## src/rtl/turn_scheduler.sv

```systemverilog
// turn_scheduler: sequences one tic-tac-toe game (turn order, move grant, winner check, CPU/auto placement).
// Optional feature macro TURN_TIMEOUT_EN enables the per-turn timer and timeout auto-placement.
module turn_scheduler #(
   parameter int unsigned TURN_CYCLES = 500,
   parameter int unsigned CNT_W       = 10
) (
   input  logic       clk_i,
   input  logic       rst_ni,
   input  logic       start_i,
   input  logic       first_p2_i,
   input  logic       two_player_i,
   input  logic       p1_req_i,
   input  logic       p2_req_i,
   input  logic [1:0] p1_row_i,
   input  logic [1:0] p1_col_i,
   input  logic [1:0] p2_row_i,
   input  logic [1:0] p2_col_i,
   input  logic [3:0] rand_idx_i,
   input  logic [8:0] cell_busy_i,
   input  logic [1:0] winner_i,
   output logic       wr_en_o,
   output logic [1:0] wr_row_o,
   output logic [1:0] wr_col_o,
   output logic [1:0] wr_player_o,
   output logic       check_en_o,
   output logic [1:0] current_player_o,
   output logic       timeout_o,
   output logic       illegal_o,
   output logic [3:0] turn_count_o,
   output logic [3:0] state_o
);

   if ((64'd1 << CNT_W) <= 64'(TURN_CYCLES)) begin : g_bad_cnt_w
      $error("CNT_W too narrow to count TURN_CYCLES");
   end

   typedef enum logic [3:0] {
      S_IDLE  = 4'd0,
      S_P1    = 4'd1,
      S_P2    = 4'd2,
      S_SCAN  = 4'd4,
      S_WRITE = 4'd5,
      S_CHECK = 4'd6,
      S_EVAL  = 4'd7,
      S_OVER  = 4'd8
   } state_e;

   state_e     state_q, state_d;
   logic [1:0] cur_q, cur_d;
   logic [3:0] cnt_q, cnt_d;
   logic       two_q, two_d;
   logic [3:0] idx_q, idx_d;
   logic [3:0] scnt_q, scnt_d;
   logic       wr_en_q, wr_en_d;
   logic [1:0] wr_row_q, wr_row_d;
   logic [1:0] wr_col_q, wr_col_d;
   logic [1:0] wr_player_q, wr_player_d;
   logic       check_en_q, check_en_d;
   logic       timeout_q, timeout_d;
   logic       illegal_q, illegal_d;

   logic       in_turn_c, req_c, legal_c, expired_c;
   logic [1:0] req_row_c, req_col_c;
   logic [3:0] req_idx_c;

   function automatic logic [3:0] cell_idx(input logic [1:0] row, input logic [1:0] col);
      return 4'(({2'b00, row} - 4'd1) * 4'd3) + ({2'b00, col} - 4'd1);
   endfunction

   // Only the player whose turn it is gets a say
   assign in_turn_c = (state_q == S_P1) || (state_q == S_P2);
   assign req_c     = (state_q == S_P1) ? p1_req_i : ((state_q == S_P2) ? p2_req_i : 1'b0);
   assign req_row_c = (state_q == S_P2) ? p2_row_i : p1_row_i;
   assign req_col_c = (state_q == S_P2) ? p2_col_i : p1_col_i;
   assign req_idx_c = cell_idx(req_row_c, req_col_c);
   assign legal_c   = req_c && (req_row_c != 2'd0) && (req_col_c != 2'd0) && !cell_busy_i[req_idx_c];

`ifdef TURN_TIMEOUT_EN
   logic [CNT_W-1:0] timer_q;

   // Restarts on every turn entry; an illegal request does not reset it
   always_ff @(posedge clk_i or negedge rst_ni) begin
      if (!rst_ni) begin
         timer_q <= '0;
      end else if (in_turn_c && (state_d == state_q)) begin
         timer_q <= timer_q + CNT_W'(1);
      end else begin
         timer_q <= '0;
      end
   end

   assign expired_c = in_turn_c && (timer_q == CNT_W'(TURN_CYCLES - 1));
`else
   assign expired_c = 1'b0;
`endif

   always_comb begin
      state_d     = state_q;
      cur_d       = cur_q;
      cnt_d       = cnt_q;
      two_d       = two_q;
      idx_d       = (state_q == S_SCAN) ? idx_q : 4'(rand_idx_i % 4'd9);
      scnt_d      = '0;
      wr_en_d     = 1'b0;
      wr_row_d    = '0;
      wr_col_d    = '0;
      wr_player_d = '0;
      check_en_d  = 1'b0;
      timeout_d   = 1'b0;
      illegal_d   = 1'b0;

      case (state_q)
         S_IDLE, S_OVER: begin
            if (start_i) begin
               two_d = two_player_i;
               cnt_d = '0;
               if (first_p2_i) begin
                  cur_d   = 2'd2;
                  state_d = two_player_i ? S_P2 : S_SCAN;
               end else begin
                  cur_d   = 2'd1;
                  state_d = S_P1;
               end
            end
         end
         S_P1, S_P2: begin
            if (legal_c) begin
               state_d     = S_WRITE;
               wr_en_d     = 1'b1;
               wr_row_d    = req_row_c;
               wr_col_d    = req_col_c;
               wr_player_d = cur_q;
            end else begin
               illegal_d = req_c;
               if (expired_c) begin
                  timeout_d = 1'b1;
                  state_d   = S_SCAN;
               end
            end
         end
         // One cell per cycle from the seed, wrapping 8->0; nine busy cells means a full board
         S_SCAN: begin
            if (!cell_busy_i[idx_q]) begin
               state_d     = S_WRITE;
               wr_en_d     = 1'b1;
               wr_row_d    = 2'(idx_q / 4'd3) + 2'd1;
               wr_col_d    = 2'(idx_q % 4'd3) + 2'd1;
               wr_player_d = cur_q;
            end else if (scnt_q == 4'd8) begin
               state_d = S_OVER;
            end else begin
               idx_d  = (idx_q == 4'd8) ? 4'd0 : idx_q + 4'd1;
               scnt_d = scnt_q + 4'd1;
            end
         end
         S_WRITE: begin
            cnt_d      = cnt_q + 4'd1;
            check_en_d = 1'b1;
            state_d    = S_CHECK;
         end
         S_CHECK: begin
            state_d = S_EVAL;
         end
         S_EVAL: begin
            if ((winner_i != 2'd0) || (cnt_q == 4'd9)) begin
               state_d = S_OVER;
            end else if (cur_q == 2'd1) begin
               cur_d   = 2'd2;
               state_d = two_q ? S_P2 : S_SCAN;
            end else begin
               cur_d   = 2'd1;
               state_d = S_P1;
            end
         end
         default: begin
            state_d = S_IDLE;
         end
      endcase
   end

   always_ff @(posedge clk_i or negedge rst_ni) begin
      if (!rst_ni) begin
         state_q     <= S_IDLE;
         cur_q       <= '0;
         cnt_q       <= '0;
         two_q       <= 1'b0;
         idx_q       <= '0;
         scnt_q      <= '0;
         wr_en_q     <= 1'b0;
         wr_row_q    <= '0;
         wr_col_q    <= '0;
         wr_player_q <= '0;
         check_en_q  <= 1'b0;
         timeout_q   <= 1'b0;
         illegal_q   <= 1'b0;
      end else begin
         state_q     <= state_d;
         cur_q       <= cur_d;
         cnt_q       <= cnt_d;
         two_q       <= two_d;
         idx_q       <= idx_d;
         scnt_q      <= scnt_d;
         wr_en_q     <= wr_en_d;
         wr_row_q    <= wr_row_d;
         wr_col_q    <= wr_col_d;
         wr_player_q <= wr_player_d;
         check_en_q  <= check_en_d;
         timeout_q   <= timeout_d;
         illegal_q   <= illegal_d;
      end
   end

   assign wr_en_o          = wr_en_q;
   assign wr_row_o         = wr_row_q;
   assign wr_col_o         = wr_col_q;
   assign wr_player_o      = wr_player_q;
   assign check_en_o       = check_en_q;
   assign current_player_o = cur_q;
   assign timeout_o        = timeout_q;
   assign illegal_o        = illegal_q;
   assign turn_count_o     = cnt_q;
   assign state_o          = 4'(state_q);

endmodule

```

## config.mk

```make
export PLATFORM = asap7
export DESIGN_NAME = turn_scheduler
export DESIGN_NICKNAME = d
export VERILOG_FILES = /design/src/rtl/turn_scheduler.sv
export SDC_FILE = /design/constraint.sdc
export NUM_CORES = 1
export LEC_CHECK = 0
export BUFFER_PORTS_ARGS = -buffer_cell BUFx2_ASAP7_75t_R
export CORE_MARGIN = 1
export CORE_UTILIZATION = 40
export CORNER = BC
export DETAILED_ROUTE_END_ITERATION = 12
export PLACE_DENSITY_LB_ADDON = 0.1
export SYNTH_ARGS = -nofsm -noshare
export SYNTH_HDL_FRONTEND = slang
export SYNTH_SLANG_ARGS = --single-unit
```

## constraint.sdc

```tcl
# times in ps, capacitances in fF
create_clock -name clk_i -period 273 [get_ports clk_i]
set_input_delay 0 -clock clk_i [delete_from_list [all_inputs] [get_ports clk_i]]
set_output_delay 0 -clock clk_i [all_outputs]
set_load 5 [all_outputs]
```

After elaboration in Yosys (flattened, before gate mapping) --
Cells that the tools add are included.
Storage, ports and cells: bits in read-only memories 0, memory bits (writable) 0, bits in registers 28, input bits 30, logic and storage cells 106, bits in latches 0, output and inout port bits 20, memories kept 0
Operators by class: order comparisons 2, mux-type cells 48, equality and inequality tests 15, bitwise logic cells 0, add/sub/neg operators 8, multiply operators 1, reduce and logical (&&, ||, !) cells 17, shift-type cells 0, divide/modulo/power cells 3
Operators with widths (number):
- 2-to-1 mux 4 bit | 14
- 2-to-1 mux 2 bit | 12
- one-hot mux 4 bit (6 select lines) | 1
- equality test 4 x 3 -> 1 bit (second input constant) | 4
- equality test 4 bit (second input constant) | 4
- one-hot mux 2 bit (2 select lines) | 4
- adder 4 x 1 -> 4 bit (second input constant) | 3
- 2-to-1 mux 3 bit | 4
- < comparator 4 x 5 -> 1 bit (second input constant) | 2
- nonzero test 2 bit | 5
- 2-to-1 mux 1 bit | 9
- binary-select mux 1 bit (select 4 bit) | 2
- one-hot mux 4 bit (2 select lines) | 1
- != test 2 bit (second input constant) | 3
- AND reduction 3 bit | 2
- subtractor 2 x 1 -> 3 bit (second input constant) | 2
- adder 2 x 1 -> 2 bit (second input constant) | 2
- adder 4 bit | 1
- divider 4 x 2 -> 4 bit (second input constant) | 1
- equality test 4 x 1 -> 1 bit (second input constant) | 1
- equality test 4 x 2 -> 1 bit (second input constant) | 1
- zero test 4 bit | 1
- remainder unit 4 x 2 -> 4 bit (second input constant) | 1
- remainder unit 4 x 4 -> 4 bit (second input constant) | 1
- other kinds (9) | 13

Logic depth before layout (Yosys ltp) --
Gate-level depths: netlist (run 1).
word-level depth 11, gate-level depth with buffers 11, depth with buffers taken out 8

Least setup slack after synthesis (run 1) --
OpenSTA, ideal clock, no wires.
path kind register to register, from reg state_q[1] (netlist: state_o[1]), to reg wr_col_q[1] (netlist: wr_col_o[1]), library setup time 14.8 ps, required time 258.2 ps, path slack -3.1 ps, arrival time 261.3 ps, buffers on the path 2, cell stages (with the launch flop) 11, clock period less this slack 276.1 ps, cells stage by stage DFFASRHQNx1 INVx1 BUFx4f AND4x1 AOI21x1 AO32x1 AO222x2 AOI22x1 OA21x2 BUFx6f AO32x2
On the way: longest elaborated chain between the ends 11, elaborated cells on any way between the ends 22, classes of those cells add/sub (3); mul (1); eq/ne (3); mux (8); reduce/logical (7)
Ends and longest elaborated chain:
- from (decl) | line 48 | state_e state_q, state_d;
- from (signal assigned) | line 197 | state_q <= state_d;
- equality test 4 x 2 -> 1 bit
- 2-to-1 mux 2 bit | line 73 | assign req_row_c = (state_q == S_P2) ? p2_row_i : p1_row_i;
- subtractor 2 x 1 -> 3 bit | line 67 | return 4'(({2'b00, row} - 4'd1) * 4'd3) + ({2'b00, col} - 4'd1);
- multiplier 4 x 2 -> 4 bit | line 67
- adder 4 bit | line 67
- binary-select mux 1 bit (select 4 bit) | line 76 | assign legal_c = req_c && (req_row_c != 2'd0) && (req_col_c != 2'd0) && !cell_busy_i[req_idx_c];
- 2-to-1 mux 1 bit (implied by the code) | line 76
- zero test 1 bit | line 76
- logical AND 1 bit | line 76
- 2-to-1 mux 2 bit | line 127 | if (legal_c) begin
- one-hot mux 2 bit (2 select lines) (*) | line 112 | case (state_q)
- named net wr_col_d[1] | line 56 | logic [1:0] wr_col_q, wr_col_d;
- to (signal assigned) | line 205 | wr_col_q <= wr_col_d;
- to (decl) | line 56
Mark *: on every way through the listed nets, which the timed path passes. The rest lies on a longest branch. The select of a mux whose other input is x is not followed. A chain may end at the register's enable or synchronous reset.

Worst setup path in the final report (run 1) --
from reg state_q[2] (netlist: state_o[2]), to reg wr_col_q[1] (netlist: wr_col_o[1])
Same word-level chain as after synthesis.

==> results of run 1 <==
## cells in the mapped netlist
| master | instances | share of area |
|---|---|---|
| AOI21x1_ASAP7_75t_R | 10 | 0.033 |
| DFFASRHQNx1_ASAP7_75t_R | 28 | 0.30 |
| BUFx6f_ASAP7_75t_R | 2 | 0.0083 |
| OA211x2_ASAP7_75t_R | 9 | 0.030 |
| BUFx3_ASAP7_75t_R | 2 | 0.0050 |
| OR2x2_ASAP7_75t_R | 5 | 0.012 |
| BUFx12f_ASAP7_75t_R | 1 | 0.0075 |
| AOI22x1_ASAP7_75t_R | 2 | 0.0083 |
| NOR3x1_ASAP7_75t_R | 1 | 0.0046 |
| AND2x2_ASAP7_75t_R | 20 | 0.050 |
| BUFx2_ASAP7_75t_R | 8 | 0.017 |
| OAI21x1_ASAP7_75t_R | 6 | 0.020 |
| BUFx4f_ASAP7_75t_R | 1 | 0.0033 |
| AND5x1_ASAP7_75t_R | 3 | 0.0099 |
| NOR2x1_ASAP7_75t_R | 8 | 0.020 |
| INVx5_ASAP7_75t_R | 1 | 0.0029 |
| OR5x1_ASAP7_75t_R | 1 | 0.0033 |
| OR4x1_ASAP7_75t_R | 6 | 0.017 |
| AO31x2_ASAP7_75t_R | 3 | 0.020 |
| AO22x2_ASAP7_75t_R | 1 | 0.0041 |
| AO221x1_ASAP7_75t_R | 4 | 0.017 |
| TIEHIx1_ASAP7_75t_R | 1 | 0.0012 |
| AND4x1_ASAP7_75t_R | 6 | 0.017 |
| OA31x2_ASAP7_75t_R | 2 | 0.012 |
| TIELOx1_ASAP7_75t_R | 1 | 0.0012 |
| OR3x1_ASAP7_75t_R | 14 | 0.035 |
| XNOR2x2_ASAP7_75t_R | 3 | 0.014 |
| AOI211x1_ASAP7_75t_R | 4 | 0.020 |
| AO32x1_ASAP7_75t_R | 12 | 0.040 |
| OA22x2_ASAP7_75t_R | 2 | 0.0083 |
| AO222x2_ASAP7_75t_R | 1 | 0.0050 |
| AO32x2_ASAP7_75t_R | 1 | 0.0037 |
| AO211x2_ASAP7_75t_R | 1 | 0.0066 |
| OA21x2_ASAP7_75t_R | 12 | 0.035 |
| AND3x1_ASAP7_75t_R | 17 | 0.042 |
| XOR2x2_ASAP7_75t_R | 2 | 0.0091 |
| INVx1_ASAP7_75t_R | 39 | 0.048 |
| NAND2x1_ASAP7_75t_R | 12 | 0.030 |
| AO21x1_ASAP7_75t_R | 29 | 0.072 |
| AOI221x1_ASAP7_75t_R | 1 | 0.0058 |
## report_power, final
group / internal [µW] / switching, µW
clock network: 17.4 / 48.5
logic: 366 / 432
registers: 185 / 39.0
total: 569 / 520
## state kept, by name, indices dropped and copies added (netlist names)
| signal | count |
|---|---|
| wr_col_o | 2 |
| current_player_o | 2 |
| two_q | 1 |
| wr_en_o | 1 |
| wr_row_o | 2 |
| turn_count_o | 4 |
| check_en_o | 1 |
| idx_q | 4 |
| state_o | 4 |
| illegal_o | 1 |
| wr_player_o | 2 |
| scnt_q | 4 |
## area by class of cell
type / instances / area [µm²] / share of cell area
clock buffers: 3 / 0.219 / 0.00495
clock inverters: 1 / 0.0729 / 0.00165
inverters: 40 / 1.84 / 0.0416
multi-input cells: 199 / 21.4 / 0.484
flip-flops and latches: 28 / 10.6 / 0.240
well taps: 68 / 1.98 / 0.0449
tie cells: 29 / 1.27 / 0.0287
repair buffers: 89 / 6.79 / 0.154
## what timing repair did
item                       CTS  global route
gates resized for setup      0             3
setup buffers                0             0
setup endpoints to repair    0             9
hold buffers                22             0
hold endpoints to repair    42             0
## worst min-delay path: cells and delay by family
family | cells | cell delay (ps)
buffers and inverters | 4 | 74
## metal layers
| layer | GRT usage | vias up |
|---|---|---|
| M2 | 0.182 | 1678 |
| M1 | - | 1207 |
| M7 | 0 | - |
| M4 | 0.0217 | 29 |
| M6 | 0 | 0 |
| M5 | 0.0142 | 0 |
| M3 | 0.157 | 176 |
## logic make-up (layout without fill, tap and decap cells)
logic type | count (synthesis) | after routing | share of synthesized area
compound gates | 100 | 101 | 0.340
xor+xnor | 5 | 5 | 0.0228
buf+inv | 54 | 133 | 0.0919
flops | 28 | 28 | 0.301
other cells | 2 | 29 | 0.00248
simple gates | 93 | 93 | 0.241
## worst max-delay path by stage
stage                        to  slack, ps  cells after the start
floorplan           wr_col_o[1]        0.1                     10
global placement    wr_col_o[1]         11                      8
detailed placement  wr_col_o[1]         10                      8
CTS                 wr_col_o[1]          6                      8
global route        wr_col_o[1]          1                      9
finish              wr_col_o[1]          8                      9
## metrics by stage
stage	setup slack (ps)	hold slack (ps)
3_5_place_dp	10.2	17.6
2_1_floorplan	0.132	-16.9
3_3_place_gp	10.7	18.3
5_1_grt	1.34	1.32
4_1_cts	5.53	1.22
6_report	8.16	0.922
==> out/results.md, run 1 <==
| Result | This run | Unit |
|:---|:---|:---|
| Status | finished, final reports clean | - |
| Routed len/inst | 1.76 | µm |
| Number of placement rows | 34 | - |
| Count of endpoints failing hold in the final timing report | 0 | - |
| Power Total | 1090 | µW |
| Share of layout cells above drive strength 1 | 0.409 | - |
| Source-to-sink clock delay at the later pin of the worst-skew pair | 40 | ps |
| Final clock skew | 5.30 | ps |
| Number of iterations in the first detailed-routing pass | 3 | - |
| Largest stage delay, worst path | 52 | ps |
| Leakage power | 0.0234 | µW |
| Kind of path behind the tightest hold check | in -> async | - |
| Post-route standard cell area excluding fillers | 44.2 | µm² |
| Total M4 wirelength after detailed routing | 55 | µm |
| Total length of routed wires | 805 | µm |
| R2r setup slk | 8 | ps |
| End of the worst register-to-register path | wr_col_o[1] | - |
| Number of diodes | 0 | - |
| Layout Cells excl Fill | 457 | - |
| Number of buffer cells added on primary ports | 48 | - |
| Number of register bits inferred by synthesis | 28 | - |
| Warning count from the yosys run | 1 | - |
| Share of the core filled with cells in the final layout | 0.515 | - |
| Synthesized instance count | 282 | - |
| Routed via count divided by cell count | 6.76 | - |
| Root cell of the clock tree | BUFx2_ASAP7_75t_R | - |
| Achievable frequency | 3.78 | GHz |
| Part of the cycle the worst path needs | 0.970 | - |
| Dpl cells | 430 | - |
| Syn Area/Cell | 0.125 | µm² |
| Placer Congestion | 0.557 | - |
| Series of cell instances along the critical path | NAND2x1, BUFx3, OR4x1, OA211x2, OR3x1, OA22x2, AOI22x1, OA21x2, AO32x2 | - |
| Number of setup violations in the final report | 0 | - |
| Total clock buffers created by CTS | 3 | - |
| Overall die area | 130 | µm² |
| Die Wd | 11.4 | µm |
| Clock tree from TritonCTS | done | - |
| Core area | 85.8 | µm² |
| Most frequent standard cell in the layout excluding fill and tap cells | BUFx2_ASAP7_75t_R | - |
| Number of clock sinks | 28 | - |
| Layout Nets | 420 | - |
| Number of distinct standard cells referenced by the synthesized netlist | 40 | - |
| Worst Reg-to-Reg Cells | 9 | - |
| Area of the mapped netlist | 35.2 | µm² |
| RSZ-0062 raised after global routing | false | - |
| Clock slew seen by the registers of the worst setup and hold paths | 37 | ps |
| CTS max path bufs | 2 | - |
| Relative slew slack | 0.716 | - |
| CP max FO | 5 | - |
| Grt total ovfl | 0 | - |
| Sum of negative setup slack | 0 | ps |
| Critical Path Start | state_o[2] | - |
| DIE HEIGHT | 11.4 | µm |
| Commonest non-fill, non-tap cells in the layout | BUFx2_ASAP7_75t_R, INVx1_ASAP7_75t_R, AO21x1_ASAP7_75t_R | - |
| Final HPWL from detailed placement | 640 | µm |
| DR iter-0 viols | 49 | - |
| Number of DRC violations after detailed routing | 0 | - |
| Placed standard-cell area | 42.1 | µm² |
| Kind of end point of the critical path | flip-flop | - |
| Required time reported for the critical path endpoint | 301 | ps |
| RR Startpoint | state_o[2] | - |
| M3 WL post-DR | 399 | µm |
| Largest net degree at the start of global routing | 29 | - |
| Data arrival time of the worst path | 293 | ps |
| Fin. max-slew vios | 0 | - |
| Antenna viol nets, final | 0 | - |
| Buffer and inverter count on the worst path | 1 | - |
| M2 wire length | 329 | µm |
| Worst-margin pin slew | 91.0 | ps |
| Worst vdd rail ir drop | 5.78 | mV |
| Syn-to-layout area delta | 25.5 | % |
| Number of max-cap violations | 0 | - |
| First-pass GRT wire length | 1300 | µm |
| Total track usage | 0.0773 | - |
| Minimum clock period | 265 | ps |
| Filler Cells Inserted | 498 | - |
| I/O pins | 50 | - |
| Classification of the worst setup path | reg -> reg | - |
| Power per cell area | 24700 | nW/µm² |
| Vias in the first global route | 2852 | - |
| Highest signal layer in the routed design | M5 | - |
| Crit path max-delay cell type | DFFASRHQNx1_ASAP7_75t_R | - |
| Seq/Total Area, Yosys | 0.301 | - |
| Effective utilization at floorplan | 0.411 | - |
| Critical Path Source Type | flip-flop | - |
| Family with the most delay on the worst path | compound AO/OA/AOI/OAI gates | - |
| Depth of the CTS H-tree | 1 | - |
| Routed vias | 3090 | - |
Power figures use the tool's default switching activity.
==> inputs of run 2 (changes only) <==
Settings changed: GPL_TIMING_DRIVEN set to 0.
==> out/results.md, run 2 (synthesis gave the netlist of run 1 again) <==
| Result | This run | Unit |
|:---|:---|:---|
| Status | finished, final reports clean | - |
| Kind of end point of the critical path | flip-flop | - |
| Clock tree from TritonCTS | done | - |
| Critical Path Start | state_o[2] | - |
| Number of buffer cells added on primary ports | 47 | - |
| CTS max path bufs | 2 | - |
| Vias in the first global route | 2815 | - |
| Die Wd | 11.4 | µm |
| Worst Reg-to-Reg Cells | 9 | - |
| DR iter-0 viols | 70 | - |
| Syn-to-layout area delta | 29.9 | % |
| Core area | 85.8 | µm² |
| Worst vdd rail ir drop | 7.26 | mV |
| Depth of the CTS H-tree | 1 | - |
| Number of diodes | 0 | - |
| Classification of the worst setup path | reg -> reg | - |
| Critical Path Source Type | flip-flop | - |
| Count of endpoints failing hold in the final timing report | 0 | - |
| Commonest non-fill, non-tap cells in the layout | BUFx2_ASAP7_75t_R, INVx1_ASAP7_75t_R, AO21x1_ASAP7_75t_R, DFFASRHQNx1_ASAP7_75t_R, TIEHIx1_ASAP7_75t_R | - |
| RR Startpoint | state_o[2] | - |
| DIE HEIGHT | 11.4 | µm |
| Crit path max-delay cell type | DFFASRHQNx1_ASAP7_75t_R | - |
| I/O pins | 50 | - |
| RSZ-0062 raised after global routing | true | - |
| Number of iterations in the first detailed-routing pass | 4 | - |
| CP max FO | 5 | - |
| Sum of negative setup slack | 0 | ps |
| Grt total ovfl | 0 | - |
| Routed len/inst | 1.73 | µm |
| Worst hold margin | 2.02 | ps |
| Number of placement rows | 34 | - |
| Overall die area | 130 | µm² |
| M3 WL post-DR | 387 | µm |
| End of the worst register-to-register path | wr_col_o[1] | - |
| First-pass GRT wire length | 1280 | µm |
| Number of clock sinks | 28 | - |
| Total length of routed wires | 806 | µm |
| R2r setup slk | 3 | ps |
| Share of layout cells above drive strength 1 | 0.434 | - |
| Series of cell instances along the critical path | NAND2x2, BUFx6f, OR4x1, OA211x2, OR3x1, OA22x2, AOI22x1, OA21x2, AO32x2 | - |
| Required time reported for the critical path endpoint | 300 | ps |
| Worst setup path end | wr_col_o[1] | - |
| Placer Congestion | 0.581 | - |
| Antenna viol nets, final | 0 | - |
| Number of setup violations in the final report | 0 | - |
| Effective utilization at floorplan | 0.411 | - |
| Worst-margin pin slew | 87.4 | ps |
| Leakage power | 0.0249 | µW |
| Final HPWL from detailed placement | 628 | µm |
| Clock slew seen by the registers of the worst setup and hold paths | 38 | ps |
| Layout Nets | 430 | - |
| Minimum clock period | 270 | ps |
| Largest stage delay, worst path | 59 | ps |
| Most frequent standard cell in the layout excluding fill and tap cells | BUFx2_ASAP7_75t_R | - |
| Total track usage | 0.0766 | - |
| Kind of path behind the tightest hold check | in -> reg | - |
| Source-to-sink clock delay at the later pin of the worst-skew pair | 40 | ps |
| Part of the cycle the worst path needs | 0.990 | - |
| Routed vias | 3098 | - |
| Filler Cells Inserted | 501 | - |
| Routed via count divided by cell count | 6.63 | - |
| Data arrival time of the worst path | 297 | ps |
| M2 wire length | 331 | µm |
| Relative slew slack | 0.727 | - |
| Number of max-cap violations | 0 | - |
| Power per cell area | 25400 | nW/µm² |
| Total M4 wirelength after detailed routing | 60 | µm |
| Achievable frequency | 3.70 | GHz |
| Share of the core filled with cells in the final layout | 0.533 | - |
| Largest net degree at the start of global routing | 29 | - |
| Root cell of the clock tree | BUFx2_ASAP7_75t_R | - |
| Fin. max-slew vios | 0 | - |
| Number of DRC violations after detailed routing | 0 | - |
| Final clock skew | 5.88 | ps |
| Total clock buffers created by CTS | 3 | - |
-- run 2: cell count changes in the layout (fill, tap and decap cells not counted), moves of 2 or more --
cell and change:
AND2x2_ASAP7_75t_R -2, AND2x4_ASAP7_75t_R +2, BUFx2_ASAP7_75t_R +4, BUFx6f_ASAP7_75t_R +7, INVx1_ASAP7_75t_R -2, INVx2_ASAP7_75t_R +3
-- run 2: cell type report --
cell class                      instances  area, µm²  area share
Multi-Input combinational cell        199       21.6       0.472
Tap cell                               68       1.98      0.0433
Clock buffer                            3      0.219     0.00478
Timing Repair Buffer                   86       6.65       0.145
Inverter                               40       1.85      0.0405
Sequential cell                        28       10.6       0.232
Tie cell                               29       1.27      0.0277
Buffer                                 13       1.52      0.0331
Clock inverter                          1     0.0729     0.00159
-- run 2: how the worst min path moves through the flow --
stage,startpoint,endpoint,cells past startpoint
CTS,rand_idx_i[3],idx_q[0],5
detailed placement,rst_ni,check_en_o,1
global route,rand_idx_i[3],idx_q[0],5
floorplan,rst_ni,check_en_o,0
finish,rand_idx_i[3],idx_q[0],5
global placement,rst_ni,check_en_o,1
-- run 2: routing by layer --
layer / share of wire / vias up / track usage
M1: - / 1227 / -
M2: 0.41 / 1689 / 0.180
M3: 0.48 / 153 / 0.154
M4: 0.074 / 29 / 0.0227
M5: 0.032 / 0 / 0.0156
M6: 0 / 0 / 0
M7: 0 / - / 0
-- run 2: what timing repair did --
action	in CTS	in global routing
setup buffers	14	4
hold buffers	21	0
hold endpoints to repair	42	0
endpoints found under the setup margin	10	12
resized for setup	9	4
pin swaps	11	9
gates cloned	1	0
-- run 2: power by group --
group	internal [µW]	leakage [µW]	switching [µW]	total, µW
sequential	185	0.00298	38.7	224
clock	17.5	0.000179	49.1	66.6
combinational	422	0.0218	451	873
total	625	0.0249	538	1160
-- run 2: stage by stage --
| step | worst slack, ps | power, µW | instances | area, µm² |
|---|---|---|---|---|
| detailed placement | -18.3 | 988 | 424 | 41.8 |
| floorplan | 0.132 | 870 | 309 | 36.4 |
| global route | -3.87 | 1210 | 467 | 45.8 |
| finish | 2.61 | 1160 | 467 | 45.8 |
| CTS | 0.627 | 1140 | 463 | 45.2 |
| global placement | -19.3 | 986 | 424 | 41.8 |
-- run 2: worst max-delay path: cells and delay by family (launching register included) --
family,cells,cell delay [ps]
AO/OA/AOI/OAI,5,112
AND/OR/NAND/NOR,3,68
flip-flops,1,59
buffers and inverters,1,15
==> inputs of run 3 (changes only) <==
Settings changed: HOLD_SLACK_MARGIN set to 8.0.
==> out/results.md, run 3 (synthesis gave the netlist of run 1 again) <==
| Result | This run | Unit |
|:---|:---|:---|
| Clock tree from TritonCTS | done | - |
| RSZ-0062 raised after global routing | true | - |
| Fin. max-slew vios | 0 | - |
| Kind of end point of the critical path | flip-flop | - |
| Number of diodes | 0 | - |
| Placer Congestion | 0.581 | - |
| Depth of the CTS H-tree | 1 | - |
| Die Wd | 11.4 | µm |
| Share of layout cells above drive strength 1 | 0.454 | - |
| Required time reported for the critical path endpoint | 300 | ps |
| DR iter-0 viols | 42 | - |
| Part of the cycle the worst path needs | 0.985 | - |
| Number of DRC violations after detailed routing | 0 | - |
| Commonest non-fill, non-tap cells in the layout | BUFx2_ASAP7_75t_R, INVx1_ASAP7_75t_R, AO21x1_ASAP7_75t_R, DFFASRHQNx1_ASAP7_75t_R, TIEHIx1_ASAP7_75t_R | - |
| Worst vdd rail ir drop | 5.94 | mV |
| Critical Path Source Type | flip-flop | - |
| Layout Nets | 445 | - |
| Number of buffer cells added on primary ports | 47 | - |
| Number of clock sinks | 28 | - |
| DIE HEIGHT | 11.4 | µm |
| Worst-margin pin slew | 88.1 | ps |
| Power Total | 1170 | µW |
| Root cell of the clock tree | BUFx2_ASAP7_75t_R | - |
| Core area | 85.8 | µm² |
| Antenna viol nets, final | 0 | - |
| Number of iterations in the first detailed-routing pass | 3 | - |
| Status | finished, final reports clean | - |
| Syn-to-layout area delta | 33.0 | % |
| Most frequent standard cell in the layout excluding fill and tap cells | BUFx2_ASAP7_75t_R | - |
| Power per cell area | 25000 | nW/µm² |
| CP max FO | 10 | - |
| Minimum clock period | 269 | ps |
| Share of the core filled with cells in the final layout | 0.546 | - |
| Number of setup violations in the final report | 0 | - |
| Overall die area | 130 | µm² |
| Grt total ovfl | 0 | - |
| Leakage power | 0.0256 | µW |
| Count of endpoints failing hold in the final timing report | 0 | - |
| Relative slew slack | 0.725 | - |
| Total track usage | 0.0776 | - |
| Kind of path behind the tightest hold check | in -> reg | - |
| Final HPWL from detailed placement | 628 | µm |
| Clock slew seen by the registers of the worst setup and hold paths | 36 | ps |
| Routed len/inst | 1.71 | µm |
| Final clock skew | 5.09 | ps |
| Source-to-sink clock delay at the later pin of the worst-skew pair | 39 | ps |
| Area of the multi-input gates | 21.6 | µm² |
| Sum of negative setup slack | 0 | ps |
| Area taken by flip-flops and latches | 10.6 | µm² |
| Achievable frequency | 3.72 | GHz |
| Filler Cells Inserted | 497 | - |
| Classification of the worst setup path | reg -> reg | - |
| Data arrival time of the worst path | 296 | ps |
| First-pass GRT wire length | 1300 | µm |
| Effective utilization at floorplan | 0.411 | - |
| Number of max-cap violations | 0 | - |
| Vias in the first global route | 2867 | - |
| CTS max path bufs | 2 | - |
| Largest net degree at the start of global routing | 29 | - |
| I/O pins | 50 | - |
| Total length of routed wires | 822 | µm |
| Number of placement rows | 34 | - |
| Total clock buffers created by CTS | 3 | - |
| Routed via count divided by cell count | 6.54 | - |
| Routed vias | 3150 | - |
==> run 3: final cells by class <==
type | instances | share of cell area
inverters | 40 | 0.0395
plain buffers | 13 | 0.0324
clock buffers | 3 | 0.00467
repair buffers | 101 | 0.165
flip-flops and latches | 28 | 0.227
tie cells | 29 | 0.0271
clock inverters | 1 | 0.00156
well taps | 68 | 0.0423
multi-input cells | 199 | 0.461
==> run 3: where the power goes <==
part / switching, µW / total, µW / internal, µW
clock: 48.6 / 66.0 / 17.5
sequential: 38.7 / 224 / 185
combinational: 453 / 882 / 429
total: 541 / 1170 / 632
==> run 3: critical path, stage by stage (launching register included) <==
cell and delay [ps]:
DFFASRHQNx1_ASAP7_75t_R 48, BUFx6f_ASAP7_75t_R 16, INVx5_ASAP7_75t_R 5, BUFx12f_ASAP7_75t_R 13, OR4x1_ASAP7_75t_R 34, OA211x2_ASAP7_75t_R 31
OR3x1_ASAP7_75t_R 23, OA22x2_ASAP7_75t_R 19, AOI22x1_ASAP7_75t_R 15, OA21x2_ASAP7_75t_R 25, AO32x2_ASAP7_75t_R 22
==> run 3: final timing paths <==
kind                                      start             endpoint  slack [ps]  depth (start not counted)
worst max-delay path                 state_o[0]          wr_col_o[1]           4                         10
worst min-delay path                   p1_req_i            illegal_o           8                          6
worst max register to register       state_o[0]          wr_col_o[1]           4                         10
worst min register to register  turn_count_o[3]      turn_count_o[3]          49                          1
max in group asynchronous                rst_ni            scnt_q[2]         236                          5
min in group asynchronous                rst_ni  current_player_o[1]          16                          5
==> run 3: what timing repair did <==
item,CTS,global route
hold buffers,35,1
pin swaps,11,8
gates cloned,1,0
endpoints found under the setup margin,10,12
setup buffers,14,4
endpoints found under the hold margin,52,1
gates resized for setup,9,4
==> run 3: per-stage QoR <==
stage          cell area [µm²]  instances  setup slack, ps  hold slack (ps)
2_1_floorplan             36.4        309            0.132            -16.9
3_3_place_gp              41.8        424            -19.3             18.7
3_5_place_dp              41.8        424            -18.3             18.4
4_1_cts                   46.3        477            0.627             8.47
5_1_grt                   46.8        482            -3.99             8.86
6_report                  46.8        482             4.08             8.34
==> run 3: metal layers <==
metal,track usage,routed length [µm],part of all wire,up-vias
M3,0.156,396,0.48,158
M1,-,-,-,1257
M2,0.182,336,0.41,1706
M4,0.0217,61,0.074,29
M6,0,0,0,0
M7,0,0,0,-
M5,0.0172,28,0.034,0
